<file path="config.mk">
export PLATFORM = ihp-sg13g2
export DESIGN_NAME = dnn_word_decider
export DESIGN_NICKNAME = d
export VERILOG_FILES = /design/src/rtl/dnn_pkg.sv /design/src/rtl/dnn_frame_argmax.sv /design/src/rtl/dnn_word_decider.sv
export SDC_FILE = /design/constraint.sdc
export NUM_CORES = 1
export LEC_CHECK = 0
export BUFFER_PORTS_ARGS = -buffer_cell sg13g2_buf_1
export CORE_UTILIZATION = 45
export CTS_CLUSTER_DIAMETER = 60
export DETAILED_ROUTE_END_ITERATION = 6
export SETUP_SLACK_MARGIN = 0.4
export SKIP_LAST_GASP = 1
export SYNTH_ARGS = -nofsm -noshare
export SYNTH_HDL_FRONTEND = slang
export SYNTH_SLANG_ARGS = --single-unit
</file>
<file path="constraint.sdc">
create_clock -name clk -period 4.9 [get_ports clk]
set_input_delay 0 -clock clk [delete_from_list [all_inputs] [get_ports clk]]
set_output_delay 0 -clock clk [all_outputs]
set_load 0.1 [all_outputs]
</file>
<file path="src/rtl/dnn_pkg.sv">
// Shared definitions for the post-DNN keyword decision path.
package dnn_pkg;

  localparam int unsigned DEF_SCORE_W   = 11;
  localparam int unsigned DEF_NUM_CLASS = 8;
  localparam int unsigned FILLER_CLASS  = 0;

  // Width of a class index; never narrower than one bit.
  function automatic int unsigned cls_w(input int unsigned n);
    return (n > 1) ? $clog2(n) : 1;
  endfunction

  typedef enum logic [1:0] {
    IDLE    = 2'd0,
    DETECT  = 2'd1,
    HOLD_ST = 2'd2
  } decide_state_e;

endpackage

</file>
<file path="src/rtl/dnn_frame_argmax.sv">
// Per-frame argmax over the serial class scores.
// DNN_DECIDE_SCORE_GATE_EN: frames whose max is below MIN_SCORE commit as the
// filler class, and the frame max is exported on best_score.
module dnn_frame_argmax
  import dnn_pkg::*;
#(
  parameter int unsigned NUM_CLASS = DEF_NUM_CLASS,
  parameter int unsigned SCORE_W   = DEF_SCORE_W,
`ifdef DNN_DECIDE_SCORE_GATE_EN
  parameter int          MIN_SCORE = 0,
`endif
  localparam int unsigned CLS_W    = cls_w(NUM_CLASS)
) (
  input  logic                      clk,
  input  logic                      reset,
  input  logic signed [SCORE_W-1:0] score_in,
  input  logic                      score_dv,
`ifdef DNN_DECIDE_SCORE_GATE_EN
  output logic signed [SCORE_W-1:0] best_score,
`endif
  output logic [CLS_W-1:0]          frame_class,
  output logic                      frame_valid
);

  localparam logic [CLS_W-1:0] LAST_IDX = CLS_W'(NUM_CLASS - 1);
`ifdef DNN_DECIDE_SCORE_GATE_EN
  localparam logic signed [SCORE_W-1:0] MIN_S = SCORE_W'(MIN_SCORE);
  logic signed [SCORE_W-1:0] best_q, best_d;
`endif

  logic [CLS_W-1:0]          idx_q, idx_d;
  logic [CLS_W-1:0]          arg_q, arg_d;
  logic [CLS_W-1:0]          cls_q, cls_d;
  logic signed [SCORE_W-1:0] max_q, max_d;
  logic                      fv_q, fv_d;

  logic                      take;
  logic signed [SCORE_W-1:0] cand_max;
  logic [CLS_W-1:0]          cand_arg;
  logic [CLS_W-1:0]          commit_cls;

  // Running max including the current score; ties keep the lower index.
  always_comb begin
    take       = (idx_q == '0) || (score_in > max_q);
    cand_max   = take ? score_in : max_q;
    cand_arg   = take ? idx_q : arg_q;
    commit_cls = cand_arg;
`ifdef DNN_DECIDE_SCORE_GATE_EN
    if (cand_max < MIN_S) commit_cls = CLS_W'(FILLER_CLASS);
`endif
  end

  // Accept a score, advance the index and close the frame on the last class.
  always_comb begin
    idx_d = idx_q;
    arg_d = arg_q;
    max_d = max_q;
    cls_d = cls_q;
    fv_d  = 1'b0;
`ifdef DNN_DECIDE_SCORE_GATE_EN
    best_d = best_q;
`endif
    if (score_dv) begin
      arg_d = cand_arg;
      max_d = cand_max;
      if (idx_q == LAST_IDX) begin
        idx_d = '0;
        cls_d = commit_cls;
        fv_d  = 1'b1;
`ifdef DNN_DECIDE_SCORE_GATE_EN
        best_d = cand_max;
`endif
      end else begin
        idx_d = idx_q + CLS_W'(1);
      end
    end
  end

  // State registers; reset drops any partial frame.
  always_ff @(posedge clk or negedge reset) begin
    if (!reset) begin
      idx_q <= '0;
      arg_q <= '0;
      max_q <= '0;
      cls_q <= '0;
      fv_q  <= 1'b0;
`ifdef DNN_DECIDE_SCORE_GATE_EN
      best_q <= '0;
`endif
    end else begin
      idx_q <= idx_d;
      arg_q <= arg_d;
      max_q <= max_d;
      cls_q <= cls_d;
      fv_q  <= fv_d;
`ifdef DNN_DECIDE_SCORE_GATE_EN
      best_q <= best_d;
`endif
    end
  end

  assign frame_class = cls_q;
  assign frame_valid = fv_q;
`ifdef DNN_DECIDE_SCORE_GATE_EN
  assign best_score  = best_q;
`endif

endmodule

</file>
<file path="src/rtl/dnn_word_decider.sv">
// Keyword decision stage: frame argmax, sliding-window vote, refractory hold.
// DNN_DECIDE_SCORE_GATE_EN enables the MIN_SCORE gate and the best_score port.
module dnn_word_decider
  import dnn_pkg::*;
#(
  parameter int unsigned NUM_CLASS = DEF_NUM_CLASS,
  parameter int unsigned SCORE_W   = DEF_SCORE_W,
  parameter int unsigned WIN       = 16,
  parameter int unsigned THRESH    = 10,
  parameter int unsigned HOLD      = 20,
`ifdef DNN_DECIDE_SCORE_GATE_EN
  parameter int          MIN_SCORE = 0,
`endif
  localparam int unsigned CLS_W    = cls_w(NUM_CLASS)
) (
  input  logic                      clk,
  input  logic                      reset,
  input  logic signed [SCORE_W-1:0] score_in,
  input  logic                      score_dv,
  output logic [CLS_W-1:0]          frame_class,
  output logic                      frame_valid,
  output logic [CLS_W-1:0]          word_id,
  output logic                      word_valid,
`ifdef DNN_DECIDE_SCORE_GATE_EN
  output logic signed [SCORE_W-1:0] best_score,
`endif
  output logic                      hold_busy
);

  localparam int unsigned CNT_W  = $clog2(WIN + 1);
  localparam int unsigned HOLD_W = $clog2(HOLD + 1);

  logic [CLS_W-1:0]  hist_q [WIN];
  logic [CLS_W-1:0]  hist_d [WIN];
  logic [CNT_W-1:0]  cnt_q  [NUM_CLASS];
  logic [CNT_W-1:0]  cnt_d  [NUM_CLASS];
  logic [CNT_W-1:0]  cnt_upd[NUM_CLASS];
  decide_state_e     state_q, state_d;
  logic [HOLD_W-1:0] hold_q, hold_d;
  logic [CLS_W-1:0]  word_id_q, word_id_d;
  logic              word_valid_q, word_valid_d;
  logic              hold_busy_q, hold_busy_d;
  logic [CLS_W-1:0]  new_cls, old_cls;

  dnn_frame_argmax #(
    .NUM_CLASS (NUM_CLASS),
`ifdef DNN_DECIDE_SCORE_GATE_EN
    .MIN_SCORE (MIN_SCORE),
`endif
    .SCORE_W   (SCORE_W)
  ) u_argmax (
    .clk         (clk),
    .reset       (reset),
    .score_in    (score_in),
    .score_dv    (score_dv),
`ifdef DNN_DECIDE_SCORE_GATE_EN
    .best_score  (best_score),
`endif
    .frame_class (frame_class),
    .frame_valid (frame_valid)
  );

  // Window counters after pushing the committed class and evicting the oldest.
  always_comb begin
    new_cls = frame_class;
    old_cls = hist_q[WIN-1];
    for (int unsigned c = 0; c < NUM_CLASS; c++) begin
      cnt_upd[c] = cnt_q[c];
      if (new_cls != old_cls) begin
        if (new_cls == CLS_W'(c))      cnt_upd[c] = cnt_q[c] + CNT_W'(1);
        else if (old_cls == CLS_W'(c)) cnt_upd[c] = cnt_q[c] - CNT_W'(1);
      end
    end
  end

  // History shift and detect/hold FSM, both advancing once per committed frame.
  always_comb begin
    hist_d       = hist_q;
    cnt_d        = cnt_q;
    state_d      = state_q;
    hold_d       = hold_q;
    word_id_d    = word_id_q;
    word_valid_d = 1'b0;
    hold_busy_d  = hold_busy_q;

    if (frame_valid) begin
      for (int unsigned i = WIN - 1; i > 0; i--) hist_d[i] = hist_q[i-1];
      hist_d[0] = new_cls;
      cnt_d     = cnt_upd;
    end

    case (state_q)
      IDLE: begin
        if (frame_valid && (new_cls != CLS_W'(FILLER_CLASS)) &&
            (cnt_upd[new_cls] >= CNT_W'(THRESH))) begin
          word_valid_d = 1'b1;
          word_id_d    = new_cls;
          hold_d       = HOLD_W'(HOLD);
          hold_busy_d  = 1'b1;
          state_d      = DETECT;
        end
      end
      DETECT: state_d = HOLD_ST;
      HOLD_ST: begin
        if (frame_valid) begin
          if (hold_q <= HOLD_W'(1)) begin
            hold_d      = '0;
            hold_busy_d = 1'b0;
            state_d     = IDLE;
          end else begin
            hold_d = hold_q - HOLD_W'(1);
          end
        end
      end
      default: state_d = IDLE;
    endcase
  end

  // Decision registers; history resets to a window full of filler.
  always_ff @(posedge clk or negedge reset) begin
    if (!reset) begin
      for (int unsigned i = 0; i < WIN; i++) hist_q[i] <= CLS_W'(FILLER_CLASS);
      for (int unsigned c = 0; c < NUM_CLASS; c++)
        cnt_q[c] <= (c == FILLER_CLASS) ? CNT_W'(WIN) : '0;
      state_q      <= IDLE;
      hold_q       <= '0;
      word_id_q    <= '0;
      word_valid_q <= 1'b0;
      hold_busy_q  <= 1'b0;
    end else begin
      hist_q       <= hist_d;
      cnt_q        <= cnt_d;
      state_q      <= state_d;
      hold_q       <= hold_d;
      word_id_q    <= word_id_d;
      word_valid_q <= word_valid_d;
      hold_busy_q  <= hold_busy_d;
    end
  end

  assign word_id    = word_id_q;
  assign word_valid = word_valid_q;
  assign hold_busy  = hold_busy_q;

endmodule

</file>
After elaboration in Yosys (flattened, before gate mapping) --
Index checks and enable logic that the tools add are counted.
Storage, ports and cells: output and inout port bits 9, input port bits 14, register bits after elaboration 121
Operators by class: add/subtract/negate cells 18, equal/unequal tests 21, reductions and logical operators 15, multiplexer cells 45, magnitude comparators 4, bitwise logic cells 1
Operators by type and width (count):
- 5-bit 2-to-1 mux | 29
- 5-bit by 1-bit subtractor with 5-bit output (second input constant) | 9
- 5-bit by 1-bit adder with 5-bit output (second input constant) | 8
- 3-bit equality test (second input constant) | 9
- 5-bit binary-select mux with 3-bit select | 1
- 3-bit by 2-bit equality test with 1-bit output (second input constant) | 4
- 11-bit greater-than comparator | 1
- 5-bit one-hot mux with 2 select lines | 1
- 3-bit logical NOT | 3
- 1-bit 2-to-1 mux | 7
- 3-bit by 1-bit equality test with 1-bit output (second input constant) | 2
- 2-bit 2-to-1 mux | 3
- 3-bit 2-to-1 mux | 2
- 2-bit one-hot mux with 3 select lines | 1
- 2-bit AND reduction | 3
- 3-bit AND reduction | 2
- 5-bit by 4-bit greater-or-equal comparator with 1-bit output (second input constant) | 1
- 5-bit by 1-bit <= comparator with 1-bit output (second input constant) | 1
- 4-bit greater-or-equal comparator (second input constant) | 1
- 2-bit inequality test (second input constant) | 2
- 3-bit inverter with 4-bit output | 1
- 4-bit AND reduction | 1
- 3-bit by 1-bit adder with 3-bit output (second input constant) | 1
- 3-bit inequality test | 1
- 9 further kinds | 10

Depth between registers and ports, before layout --
Gate-level depths: netlist of the first run.
depth after elaboration 11, mapped depth 13, mapped depth without buffers 9

Modules after synthesis --
From an unflattened synthesis of the first run, not the netlist that was laid out.
Unflattened totals: cells, all modules 767, area, all modules 12771.0 um^2
Modules (own cells, without submodules):
- dnn_word_decider | cells an instance 593, instances 1, area an instance 10236.4 um^2, sequential area each 4898.9 um^2
- dnn_frame_argmax | cells an instance 174, instances 1, area an instance 2534.6 um^2, sequential area each 1028.8 um^2

Worst setup path before layout of the first run --
Ideal clock, no wire load.
path kind register to register, start reg u_argmax.cls_q[0], in the netlist u_argmax.frame_class[0], end reg word_id_q[0], in the netlist word_id[0], library setup time 126 ps, slack 2851 ps, stages on the path, launching flop included 13, arrival time 1923 ps, cell sequence dfrbpq_1 buf_8 and2_1 buf_2 nand4_1 a221oi_1 xnor2_1 a21o_1 and4_1 o21ai_1 nand3_1 buf_8 mux2_1
On the way: word-level cells in the longest chain between the ends 9, elaborated cells on any way between the ends 34, classes of those cells order compare: 1; eq/ne: 8; mux: 19; bitwise: 1; reduce/logical: 5
RTL lines:
- start: declaration | line dnn_frame_argmax.sv:33 | logic [CLS_W-1:0] cls_q, cls_d;
- start signal: assignment | line dnn_frame_argmax.sv:94 | cls_q <= cls_d;
- 3-bit equality test, or another cell as far along | line dnn_word_decider.sv:70 | if (new_cls == CLS_W'(c)) cnt_upd[c] = cnt_q[c] + CNT_W'(1);
- 5-bit 2-to-1 mux | line dnn_word_decider.sv:70
- 5-bit 2-to-1 mux | line dnn_word_decider.sv:69 | if (new_cls != old_cls) begin
- 5-bit binary-select mux with 3-bit select | line dnn_word_decider.sv:95 | (cnt_upd[new_cls] >= CNT_W'(THRESH))) begin
- 5-bit 2-to-1 mux (not written as such) (2 in series) | line dnn_word_decider.sv:95
- 5-bit by 4-bit greater-or-equal comparator with 1-bit output | line dnn_word_decider.sv:95
- 1-bit logical AND | line dnn_word_decider.sv:94 | if (frame_valid && (new_cls != CLS_W'(FILLER_CLASS)) &&
- 2-bit AND reduction (no line)
- end signal: assignment | line dnn_word_decider.sv:135 | word_id_q <= word_id_d;
- end: declaration | line dnn_word_decider.sv:40 | logic [CLS_W-1:0] word_id_q, word_id_d;
Several ways; a longest one is shown, not always the timed one. The select of a mux whose other input is x is not followed. A chain may end at the register's enable or synchronous reset.

Worst setup path after layout of the first run --
start reg u_argmax.cls_q[2], in the netlist u_argmax.frame_class[2], end reg word_id_q[2], in the netlist word_id[2]
Same word-level chain as after synthesis.

==> results.sh, run 1 <==
export IMPL_power_density_nw_per_um2=280.4
export IMPL_p_leak_nw=908.2
export IMPL_violations="fanout limit"
export IMPL_portBuffers=22
export IMPL_hold_class="in -> reg"
export IMPL_ys_warn_count=1
export IMPL_pin_count=23
export IMPL_cts_tree="built"
export IMPL_grt_usage_pct=6.789
export IMPL_htreeDepth=5
export IMPL_final_layout_size_suffix_gt1_share_pct=8.608
export IMPL_slowest_stage="nand3_1"
export IMPL_clk_pin_slew_worst_paths_ns=0.02
export IMPL_fillers=1434
export IMPL_setup_tns_final_ns=0
export IMPL_place_congestion=0.4887
export IMPL_drt_drc_violations_left=0
export IMPL_grt_setup_unrepaired="false"
export IMPL_syn_inst=700
export IMPL_final_common_cell="dfrbpq_1"
export IMPL_max_slew_worst_pin_slew_ns=0.4539
export IMPL_routed_wl_um=19980
export IMPL_grt_pass1_wl_um=33380
export IMPL_fin_crit_ns=2.602
export IMPL_cp_start_kind="flop"
export IMPL_cp_end_kind="flop"
export IMPL_die_height_um=202.3
export IMPL_fin_cells=790
export IMPL_place_inst=721
export IMPL_total_power_w=0.003984
export IMPL_finClkSkew_ns=0.007615
export IMPL_cts_root_buf="buf_8"
export IMPL_initial_core_util_pct=46.51
export IMPL_hpwl_um=14930
export IMPL_clk_path_buf_depth=3
export IMPL_maxCapViolations=0
export IMPL_max_freq_mhz=384.3
export IMPL_die_area_um2=40920
export IMPL_tapCellCount=0
export IMPL_finalNetCount=799
export IMPL_slowest_delay_ns=0.25
export IMPL_yosysTopAreaCell="dfrbpq_1"
export IMPL_syn_nets=714
export IMPL_ys_flop_type="dfrbpq_1"
export IMPL_syn_avg_cell_area_um2=17.99
export IMPL_cts_sinks=121
export IMPL_synth_cell_type_count=41
export IMPL_ant_nets=0
export IMPL_syn_cell_area_um2=12590
export IMPL_hold_viol=0
export IMPL_yosysSeqAreaShare_pct=47.08
export IMPL_numCtsBuffers=49
export IMPL_critPathArrivalTime_ns=2.85
export IMPL_vias_per_cell=6.534
export IMPL_die_x_um=202.3
export IMPL_worstSetupPathType="reg -> reg"
export IMPL_timing_final_crit_share_pct=53.11
export IMPL_placementRows=43
export IMPL_peakVddDrop_uv=3867
export IMPL_cp_required_ns=5.15
export IMPL_drt_iter0_drc=296
export IMPL_worstPathMaxFanout=8
export IMPL_antenna_cells=0
export IMPL_finalSetupViolations=0
export IMPL_wl_per_cell_um=25.28
export IMPL_firstDrtPassIters=4
export IMPL_route_vias_total=5162
export IMPL_drv_fanout=1
export IMPL_grt_max_degree=17
export IMPL_area_growth_syn_to_layout_pct=12.84
export IMPL_synth_area_leaders="dfrbpq_1 47%, mux2_1 10%, xnor2_1 5.3%"
export IMPL_antenna_found_initial=0
export IMPL_netlist_area_leader_share_pct=47.08
export IMPL_max_slew_margin_rel_pct=81.90
export IMPL_status="finished, violations left"
export IMPL_clock_latency_ns=0.36
export IMPL_reg2reg_slack_ns=2.30
export IMPL_coreArea_um2=27070
export IMPL_cts_setup_buffers=0
export IMPL_grt_overflow=0
export IMPL_final_max_slew_viol_count=0
export IMPL_cp_common_cell="buf_1"
export IMPL_final_cell_mix="121 x dfrbpq_1, 74 x buf_1, 71 x mux2_1"
export IMPL_path_cells="buf_1 -> buf_1 -> buf_1 -> buf_1 -> or3_1 -> nand3_1 -> a21oi_1 -> o21ai_1 -> a221oi_1 -> nor4_2 -> o21ai_1 -> nand3_1 -> buf_1 -> mux2_1"
export IMPL_synth_seq_cells=121
export IMPL_first_global_vias=5329
[cells by family after synthesis]
group,count (synthesis),synth area share [%]
flip-flops,121,47.08
multiplexers,73,10.69
AND/OR/NAND/NOR,260,19.50
AO/OA/AOI/OAI,100,8.010
XOR/XNOR,74,8.530
buffers and inverters,72,6.196
[Yosys cell counts, types with 2 or more instances]
cell type / count
nor4_2: 3
nor4_1: 4
a21oi_1: 36
xnor2_1: 46
nand2b_1: 25
nor3_2: 5
and3_1: 7
buf_4: 4
mux2_1: 71
buf_8: 8
and2_1: 20
nand3b_1: 9
buf_2: 9
or2_1: 4
nand3_1: 34
nand4_1: 21
a221oi_1: 9
inv_1: 18
nor3_1: 14
nor2b_1: 18
nand2b_2: 2
nor2_1: 43
o21ai_1: 38
or3_1: 5
xor2_1: 28
nor2_2: 2
and4_1: 2
buf_16: 3
nand2_1: 37
dfrbpq_1: 121
nand2_2: 2
a22oi_1: 6
buf_1: 29
a21o_1: 10
[path summary, 6_finish.rpt]
check	cells past startpoint	end	startpoint
setup / recovery	14	word_id[2]	u_argmax.frame_class[2]
hold / removal	3	u_argmax.max_q[9]	score_in[9]
setup reg to reg	14	word_id[2]	u_argmax.frame_class[2]
hold reg to reg	1	cnt_q[10]	cnt_q[10]
max in group asynchronous	7	hist_q[3]	reset
min in group asynchronous	2	u_argmax.max_q[5]	reset
[sequential cells by signal (all words and copies together), names as in the netlist]
name                  flops
state_q                   2
u_argmax.arg_q            3
old_cls                   3
hist_q                   45
cnt_q                    40
u_argmax.idx_q            3
u_argmax.frame_class      3
word_valid                1
u_argmax.max_q           11
u_argmax.frame_valid      1
word_id                   3
hold_q                    5
hold_busy                 1
[worst max-delay path, delay by kind of cell (launching register included)]
family / cells / cell delay, ns
buffers and inverters: 5 / 0.97
AND/OR/NAND/NOR: 4 / 0.64
AO/OA/AOI/OAI: 4 / 0.53
flip-flops: 1 / 0.18
multiplexers: 1 / 0.16
[through the flow]
stage	utilization, %	instance area [um2]	setup WS [ns]	hold slack, ns
finish	52.48	14210	2.298	0.2248
global route	52.48	14210	2.089	0.2172
CTS	52.48	14210	2.339	0.2035
detailed placement	46.00	12450	2.351	0.2199
global placement	46.00	12450	2.431	0.2248
floorplan	-	12590	2.851	0.09701
[metal layers]
layer   up-vias  part of all wire, %  track usage, %  routed length [um]
Metal1     2697                    -               -                   -
Metal2     2362                   52           17.25               10410
Metal3      101                   44           10.59                8851
Metal4        2                  3.4         0.05394                 686
Metal5        -                 0.11               0                  22
[timing repair]
action | in CTS | in global routing
gates resized for setup | 0 | 0
hold endpoints to repair | 18 | 0
hold buffers | 13 | 0
[layout make-up]
class                   instances  area [um2]  area share [%]
repair buffers                 87       749.3           5.274
multi-input cells             507        5884           41.41
inverters                      19       105.2          0.7406
clock inverters                 7       38.10          0.2682
clock buffers                  49        1504           10.59
flip-flops and latches        121        5928           41.72
[where the power goes]
group | internal [W] | total [W] | switching (W)
clock | 0.000969 | 0.00133 | 0.000364
combinational | 0.000361 | 0.000845 | 0.000484
sequential | 0.00167 | 0.00181 | 0.000135
No activity file was read; power rests on OpenSTA's default activity.
==> run 2: changes to the inputs <==
Clock period 4.9 ns to 2.5 ns, I/O delays scaled along.
==> run 2 against run 1 <==
The flow still finishes with violations (fanout limit); sequential share of layout area is 1.0 points lower; maximum frequency increased by 31%; non-clock buffer count grew 40; count of clock-buffer cells in the layout is the same; final cell count grew 5.1%; core utilization increased by 1.4 points; routed wire length rose by 3.0%; clock skew up 0.0060 ns; die area is the same; critical path depth shrank 2; global-route usage up 0.054 points; largest power group unchanged.
==> results.sh, run 2 (synthesized netlist as in run 1, its figures left out) <==
export IMPL_antenna_cells=0
export IMPL_regMostFlops="hist_q"
export IMPL_final_cell_mix="117 x dfrbpq_1, 99 x buf_1, 71 x mux2_1"
export IMPL_slowest_delay_ns=0.23
export IMPL_timing_final_crit_share_pct=79.37
export IMPL_comb_power_share_pct=21.9
export IMPL_min_from="score_in[9]"
export IMPL_maxCapViolations=0
export IMPL_cts_root_buf="buf_8"
export IMPL_max_freq_mhz=504.0
export IMPL_drt_iter0_drc=380
export IMPL_switching_power_w=0.001966
export IMPL_fillers=1442
export IMPL_clk_pin_slew_worst_paths_ns=0.03
export IMPL_place_congestion=0.4906
export IMPL_max_slew_worst_pin_slew_ns=0.4488
export IMPL_hold_path_depth=3
export IMPL_cp_start_kind="flop"
export IMPL_initial_core_util_pct=46.51
export IMPL_cp_required_ns=2.75
export IMPL_hold_class="in -> reg"
export IMPL_hold_viol=0
export IMPL_total_power_w=0.007914
export IMPL_htreeDepth=5
export IMPL_portBuffers=22
export IMPL_final_max_slew_viol_count=0
export IMPL_cp_depth=12
export IMPL_route_vias_total=5385
export IMPL_final_layout_size_suffix_gt1_share_pct=11.20
export IMPL_worstPathMaxFanout=8
export IMPL_p_leak_nw=884.8
export IMPL_peakVddDrop_uv=10630
export IMPL_routed_wl_um=20570
export IMPL_grt_usage_pct=6.843
export IMPL_cp_end_kind="flop"
export IMPL_die_x_um=202.3
export IMPL_critPathTopFamily="compound AO/OA/AOI/OAI gates"
export IMPL_whs_ns=0.2225
export IMPL_seqPwrFrac_pct=44.8
export IMPL_fin_crit_ns=1.984
export IMPL_status="finished, violations left"
export IMPL_finalSetupViolations=0
export IMPL_cts_tree="built"
export IMPL_tapCellCount=0
export IMPL_critPathArrivalTime_ns=2.23
export IMPL_finClkSkew_ns=0.01359
export IMPL_path_cells="buf_4 -> nor2b_2 -> nand4_1 -> a221oi_1 -> xnor2_1 -> a21o_1 -> and4_1 -> o21ai_1 -> nand3_1 -> buf_2 -> buf_2 -> a21o_1"
export IMPL_critPathBufInv=3
export IMPL_max_slew_margin_rel_pct=82.10
export IMPL_worstSetupPathType="reg -> reg"
export IMPL_cts_sinks=121
export IMPL_ant_nets=0
export IMPL_placementRows=43
export IMPL_antenna_found_initial=0
export IMPL_place_inst=729
export IMPL_grt_overflow=0
export IMPL_clock_latency_ns=0.37
export IMPL_area_growth_syn_to_layout_pct=15.79
export IMPL_vias_per_cell=6.488
export IMPL_clk_path_buf_depth=3
export IMPL_drt_drc_violations_left=0
export IMPL_final_common_cell="dfrbpq_1"
export IMPL_setup_tns_final_ns=0
export IMPL_p_sw_share_pct=24.84
export IMPL_coreArea_um2=27070
export IMPL_firstDrtPassIters=5
export IMPL_die_height_um=202.3
export IMPL_fin_cells=830
export IMPL_power_density_nw_per_um2=542.8
export IMPL_finalNetCount=839
export IMPL_r2r_start="old_cls[0]"
export IMPL_hpwl_um=14870
export IMPL_numCtsBuffers=49
export IMPL_pin_count=23
export IMPL_die_area_um2=40920
export IMPL_grt_setup_unrepaired="false"
export IMPL_grt_max_degree=17
export IMPL_largest_reg_flops=45
export IMPL_first_global_vias=5473
export IMPL_p_clk_share_pct=33.3
export IMPL_violations="fanout limit"
export IMPL_critical_path_startpoint="old_cls[0]"
export IMPL_grt_pass1_wl_um=33650
export IMPL_reg_top3="hist_q (45), cnt_q (40), u_argmax.max_q (11)"
export IMPL_slowest_stage="dfrbpq_2"
export IMPL_p_int_w=0.005947
export IMPL_wl_per_cell_um=24.79
export IMPL_reg2regPathDepth=12
export IMPL_drv_fanout=1
## run 2: changes by cell type in the layout (fill, tap and decap cells not counted), moves of 2 or more
| cell | change |
|---|---|
| dfrbpq_2 | +4 |
| buf_4 | +5 |
| nor2b_1 | -2 |
| buf_1 | +25 |
| buf_2 | +10 |
| dfrbpq_1 | -4 |
| nor2b_2 | +2 |
## run 2: path summary, 6_finish.rpt
kind	slack (ns)	endpoint
max reg2reg	0.52	hold_q[0]
max in group asynchronous	1.39	hist_q[46]
max	0.52	hold_q[0]
min reg2reg	0.29	u_argmax.arg_q[1]
min in group asynchronous	0.32	u_argmax.max_q[8]
min	0.22	u_argmax.max_q[9]
## run 2: power by group through the flow
stage	sequential [W]	clock, W	combinational [W]
2_1_floorplan	0.00363	0	0.00135
3_3_place_gp	0.00355	0	0.00161
3_5_place_dp	0.00356	0	0.00163
4_1_cts	0.00354	0.00267	0.00167
5_1_grt	0.00359	0.00276	0.00189
6_report	0.00355	0.00264	0.00173
## run 2: layer usage
| layer | wire (um) | vias to the layer above | global-route usage (%) |
|---|---|---|---|
| Metal1 | - | 2768 | - |
| Metal2 | 10730 | 2450 | 17.33 |
| Metal3 | 8921 | 165 | 10.64 |
| Metal4 | 924 | 2 | 0.1618 |
| Metal5 | 1 | - | 0 |
## run 2: stage by stage
step	setup slack (ns)	cell area, um2	util, %
final	0.5158	14580	53.86
after floorplan	0.4506	12590	-
after CTS	0.4033	14300	52.84
after global routing	0.3690	14580	53.86
after detailed placement	0.2872	12510	46.22
after global placement	0.2985	12510	46.22
## run 2: worst min-delay path, cell delays in order
cell           delay (ns)
dlygate4sd3_1        0.34
buf_1                0.09
mux2_1               0.09
## run 2: area by class of cell
type | instances | area, um2 | area share, %
inverters | 19 | 105.2 | 0.7218
repair buffers | 127 | 1094 | 7.504
flip-flops and latches | 121 | 5935 | 40.70
clock inverters | 7 | 38.10 | 0.2613
multi-input cells | 507 | 5904 | 40.49
clock buffers | 49 | 1504 | 10.32
## run 2: what timing repair did
| item | 4_1_cts | 5_1_grt |
|---|---|---|
| hold buffers | 13 | 0 |
| endpoints found under the setup margin | 8 | 16 |
| gates resized for setup | 8 | 20 |
| setup buffers | 3 | 29 |
| endpoints found under the hold margin | 18 | 0 |
| pin swaps | 3 | 18 |
==> run 3: changes to the inputs <==
Clock period 2.5 ns to 1.7 ns, I/O delays scaled along.
==> run 3 against run 2 <==
The run ends with fanout limit, setup timing unresolved; final area is 8.9% higher; critical endpoint is now cnt_q[24]; hold slack got worse by 0.16 ns; die area is the same; combinational power rose by 77%; routed wire length up 15%; sequential power grew 46%.
==> results.sh, run 3 (synthesized netlist as in run 1, its figures left out) <==
export IMPL_status="finished, violations left"
export IMPL_violations="fanout limit, setup timing"
export IMPL_finalSetupViolations=14
export IMPL_critPathArrivalTime_ns=2.06
export IMPL_die_height_um=202.3
export IMPL_critical_path_startpoint="u_argmax.frame_class[0]"
export IMPL_place_congestion=0.4879
export IMPL_antenna_found_initial=0
export IMPL_coreArea_um2=27070
export IMPL_p_int_w=0.009078
export IMPL_cp_depth=18
export IMPL_p_clk_share_pct=32.4
export IMPL_finalNetCount=957
export IMPL_cp_required_ns=1.94
export IMPL_dpl_instance_area_um2=13300
export IMPL_clock_latency_ns=0.37
export IMPL_drv_fanout=1
export IMPL_wl_per_cell_um=24.82
export IMPL_routed_wl_um=23610
export IMPL_place_inst=812
export IMPL_pre_cts_slack_ns=-0.1592
export IMPL_r2r_start="u_argmax.frame_class[0]"
export IMPL_critPathTopFamily="buffers and inverters"
export IMPL_cp_start_kind="flop"
export IMPL_first_global_vias=6077
export IMPL_dr_wl_metal3_um=9568
export IMPL_maxCapViolations=0
export IMPL_final_cell_mix="191 x buf_1, 111 x dfrbpq_1, 71 x mux2_1"
export IMPL_portBuffers=22
export IMPL_final_max_slew_viol_count=0
export IMPL_power_density_nw_per_um2=768.8
export IMPL_max_freq_mhz=549.0
export IMPL_reg2regPathDepth=18
export IMPL_reg_top3="hist_q (45), cnt_q (40), u_argmax.max_q (11)"
export IMPL_route_vias_total=5925
export IMPL_drt_drc_violations_left=0
export IMPL_worstSetupPathType="reg -> reg"
export IMPL_tapCellCount=0
export IMPL_cts_tree="built"
export IMPL_die_area_um2=40920
export IMPL_grt_setup_unrepaired="true"
export IMPL_cts_sinks=121
export IMPL_worstPathMaxFanout=6
export IMPL_stdcell_area_um2=15870
export IMPL_cts_root_buf="buf_8"
export IMPL_cp_end_kind="flop"
export IMPL_drt_iter0_drc=309
export IMPL_dr_wl_metal4_um=1121
export IMPL_clk_path_buf_depth=3
export IMPL_placementRows=43
export IMPL_grt_usage_pct=7.768
export IMPL_clk_pin_slew_worst_paths_ns=0.03
export IMPL_antenna_cells=0
export IMPL_ant_nets=0
export IMPL_peakVddDrop_uv=13310
export IMPL_critPathBufInv=13
export IMPL_p_sw_share_pct=25.60
export IMPL_cp_common_cell="buf_1"
export IMPL_fin_crit_ns=1.822
export IMPL_final_common_cell="buf_1"
export IMPL_firstDrtPassIters=4
export IMPL_reg2reg_slack_ns=-0.12
export IMPL_vias_per_cell=6.230
export IMPL_cp_endpoint="cnt_q[24]"
export IMPL_hold_viol=0
export IMPL_max_slew_margin_rel_pct=81.87
export IMPL_regMostFlops="hist_q"
export IMPL_die_x_um=202.3
export IMPL_initial_core_util_pct=46.51
export IMPL_seqPwrFrac_pct=42.6
export IMPL_slowest_stage="dfrbpq_2"
export IMPL_largest_reg_flops=45
export IMPL_htreeDepth=5
export IMPL_fin_cells=951
export IMPL_hpwl_um=16330
export IMPL_grt_pass1_wl_um=37990
export IMPL_max_slew_worst_pin_slew_ns=0.4546
export IMPL_grt_overflow=0
export IMPL_pin_count=23
export IMPL_numCtsBuffers=49
export IMPL_hold_class="in -> reg"
export IMPL_path_cells="buf_2 -> and2_1 -> nand4_1 -> buf_1 -> buf_1 -> buf_1 -> buf_1 -> buf_1 -> buf_1 -> buf_1 -> buf_2 -> buf_1 -> buf_1 -> buf_1 -> buf_1 -> a21o_1 -> nor2_2 -> xor2_1"
export IMPL_comb_power_share_pct=25.1
export IMPL_area_growth_syn_to_layout_pct=26.07
export IMPL_switching_power_w=0.003124
export IMPL_fin_ws_ns=-0.1216
export IMPL_drt_metal2_wl_um=12880
export IMPL_r2r_end="cnt_q[24]"
export IMPL_p_leak_nw=830.8
export IMPL_timing_final_crit_share_pct=107.2
export IMPL_slowest_delay_ns=0.21
export IMPL_grt_max_degree=17
export IMPL_final_layout_size_suffix_gt1_share_pct=16.51
export IMPL_finClkSkew_ns=0.01133
-- run 3: cell types whose count changed in the layout (fill, tap and decap cells not counted), moves of 6 or more --
| cell | change |
|---|---|
| a21oi_1 | -9 |
| a21oi_2 | +9 |
| buf_1 | +92 |
| buf_2 | +14 |
| buf_8 | +16 |
| dfrbpq_1 | -6 |
| dfrbpq_2 | +6 |
| nor2_1 | -9 |
| nor2_2 | +9 |
-- run 3: how the worst min path moves through the flow --
stage | from | to | depth (start not counted)
6_report | score_in[10] | u_argmax.frame_class[0] | 5
2_1_floorplan | reset | cnt_q[0] | 0
3_3_place_gp | score_in[3] | u_argmax.max_q[3] | 2
4_1_cts | score_in[10] | u_argmax.frame_class[0] | 5
3_5_place_dp | score_in[9] | u_argmax.max_q[9] | 2
5_1_grt | score_in[10] | u_argmax.frame_class[0] | 5
-- run 3: tightest hold or removal path, cell delays in order --
cell and delay [ns]:
buf_1 0.10, nor2b_1 0.05, o21ai_1 0.04, and2_2 0.15
a22oi_1 0.06
-- run 3: metal layers --
metal   share of wire (%)  vias up  global-route usage [%]
Metal1                  -     3020                       -
Metal2                 55     2718                   20.11
Metal3                 41      183                   11.57
Metal4                4.7        4                  0.3884
Metal5               0.14        -                       0
-- run 3: power by group through the flow --
stage          Combinational (W)  Sequential (W)  Clock (W)
2_1_floorplan            0.00204         0.00535          0
3_3_place_gp             0.00262         0.00519          0
3_5_place_dp             0.00269         0.00522          0
4_1_cts                  0.00286         0.00520    0.00399
5_1_grt                  0.00331         0.00525    0.00414
6_report                 0.00306         0.00519    0.00395
-- run 3: layout make-up --
class	count	area (um2)
clock buffer	52	1526
fill	1352	11200
inverter	19	112.5
timing repair buffer	245	2230
sequential	121	5946
multi-input combinational	507	6022
clock inverter	7	38.10
-- run 3: per-stage QoR --
step / TNS, ns / hold slack [ns] / utilization [%] / power [W]
global placement: -1.137 / 0.2203 / 49.12 / 0.007813
floorplan: -0.6846 / 0.09701 / - / 0.007384
detailed placement: -1.480 / 0.2249 / 49.12 / 0.007904
CTS: -0.3337 / 0.02655 / 57.36 / 0.01204
finish: -1.198 / 0.06094 / 58.64 / 0.01220
global route: -3.232 / 0.05839 / 58.64 / 0.01270
-- run 3: what timing repair did --
| item | CTS | global route |
|---|---|---|
| gates resized for setup | 27 | 38 |
| setup buffers | 45 | 22 |
| setup endpoints to repair | 59 | 64 |
| pin swaps | 21 | 18 |
| hold buffers | 13 | 0 |
| hold endpoints to repair | 18 | 0 |
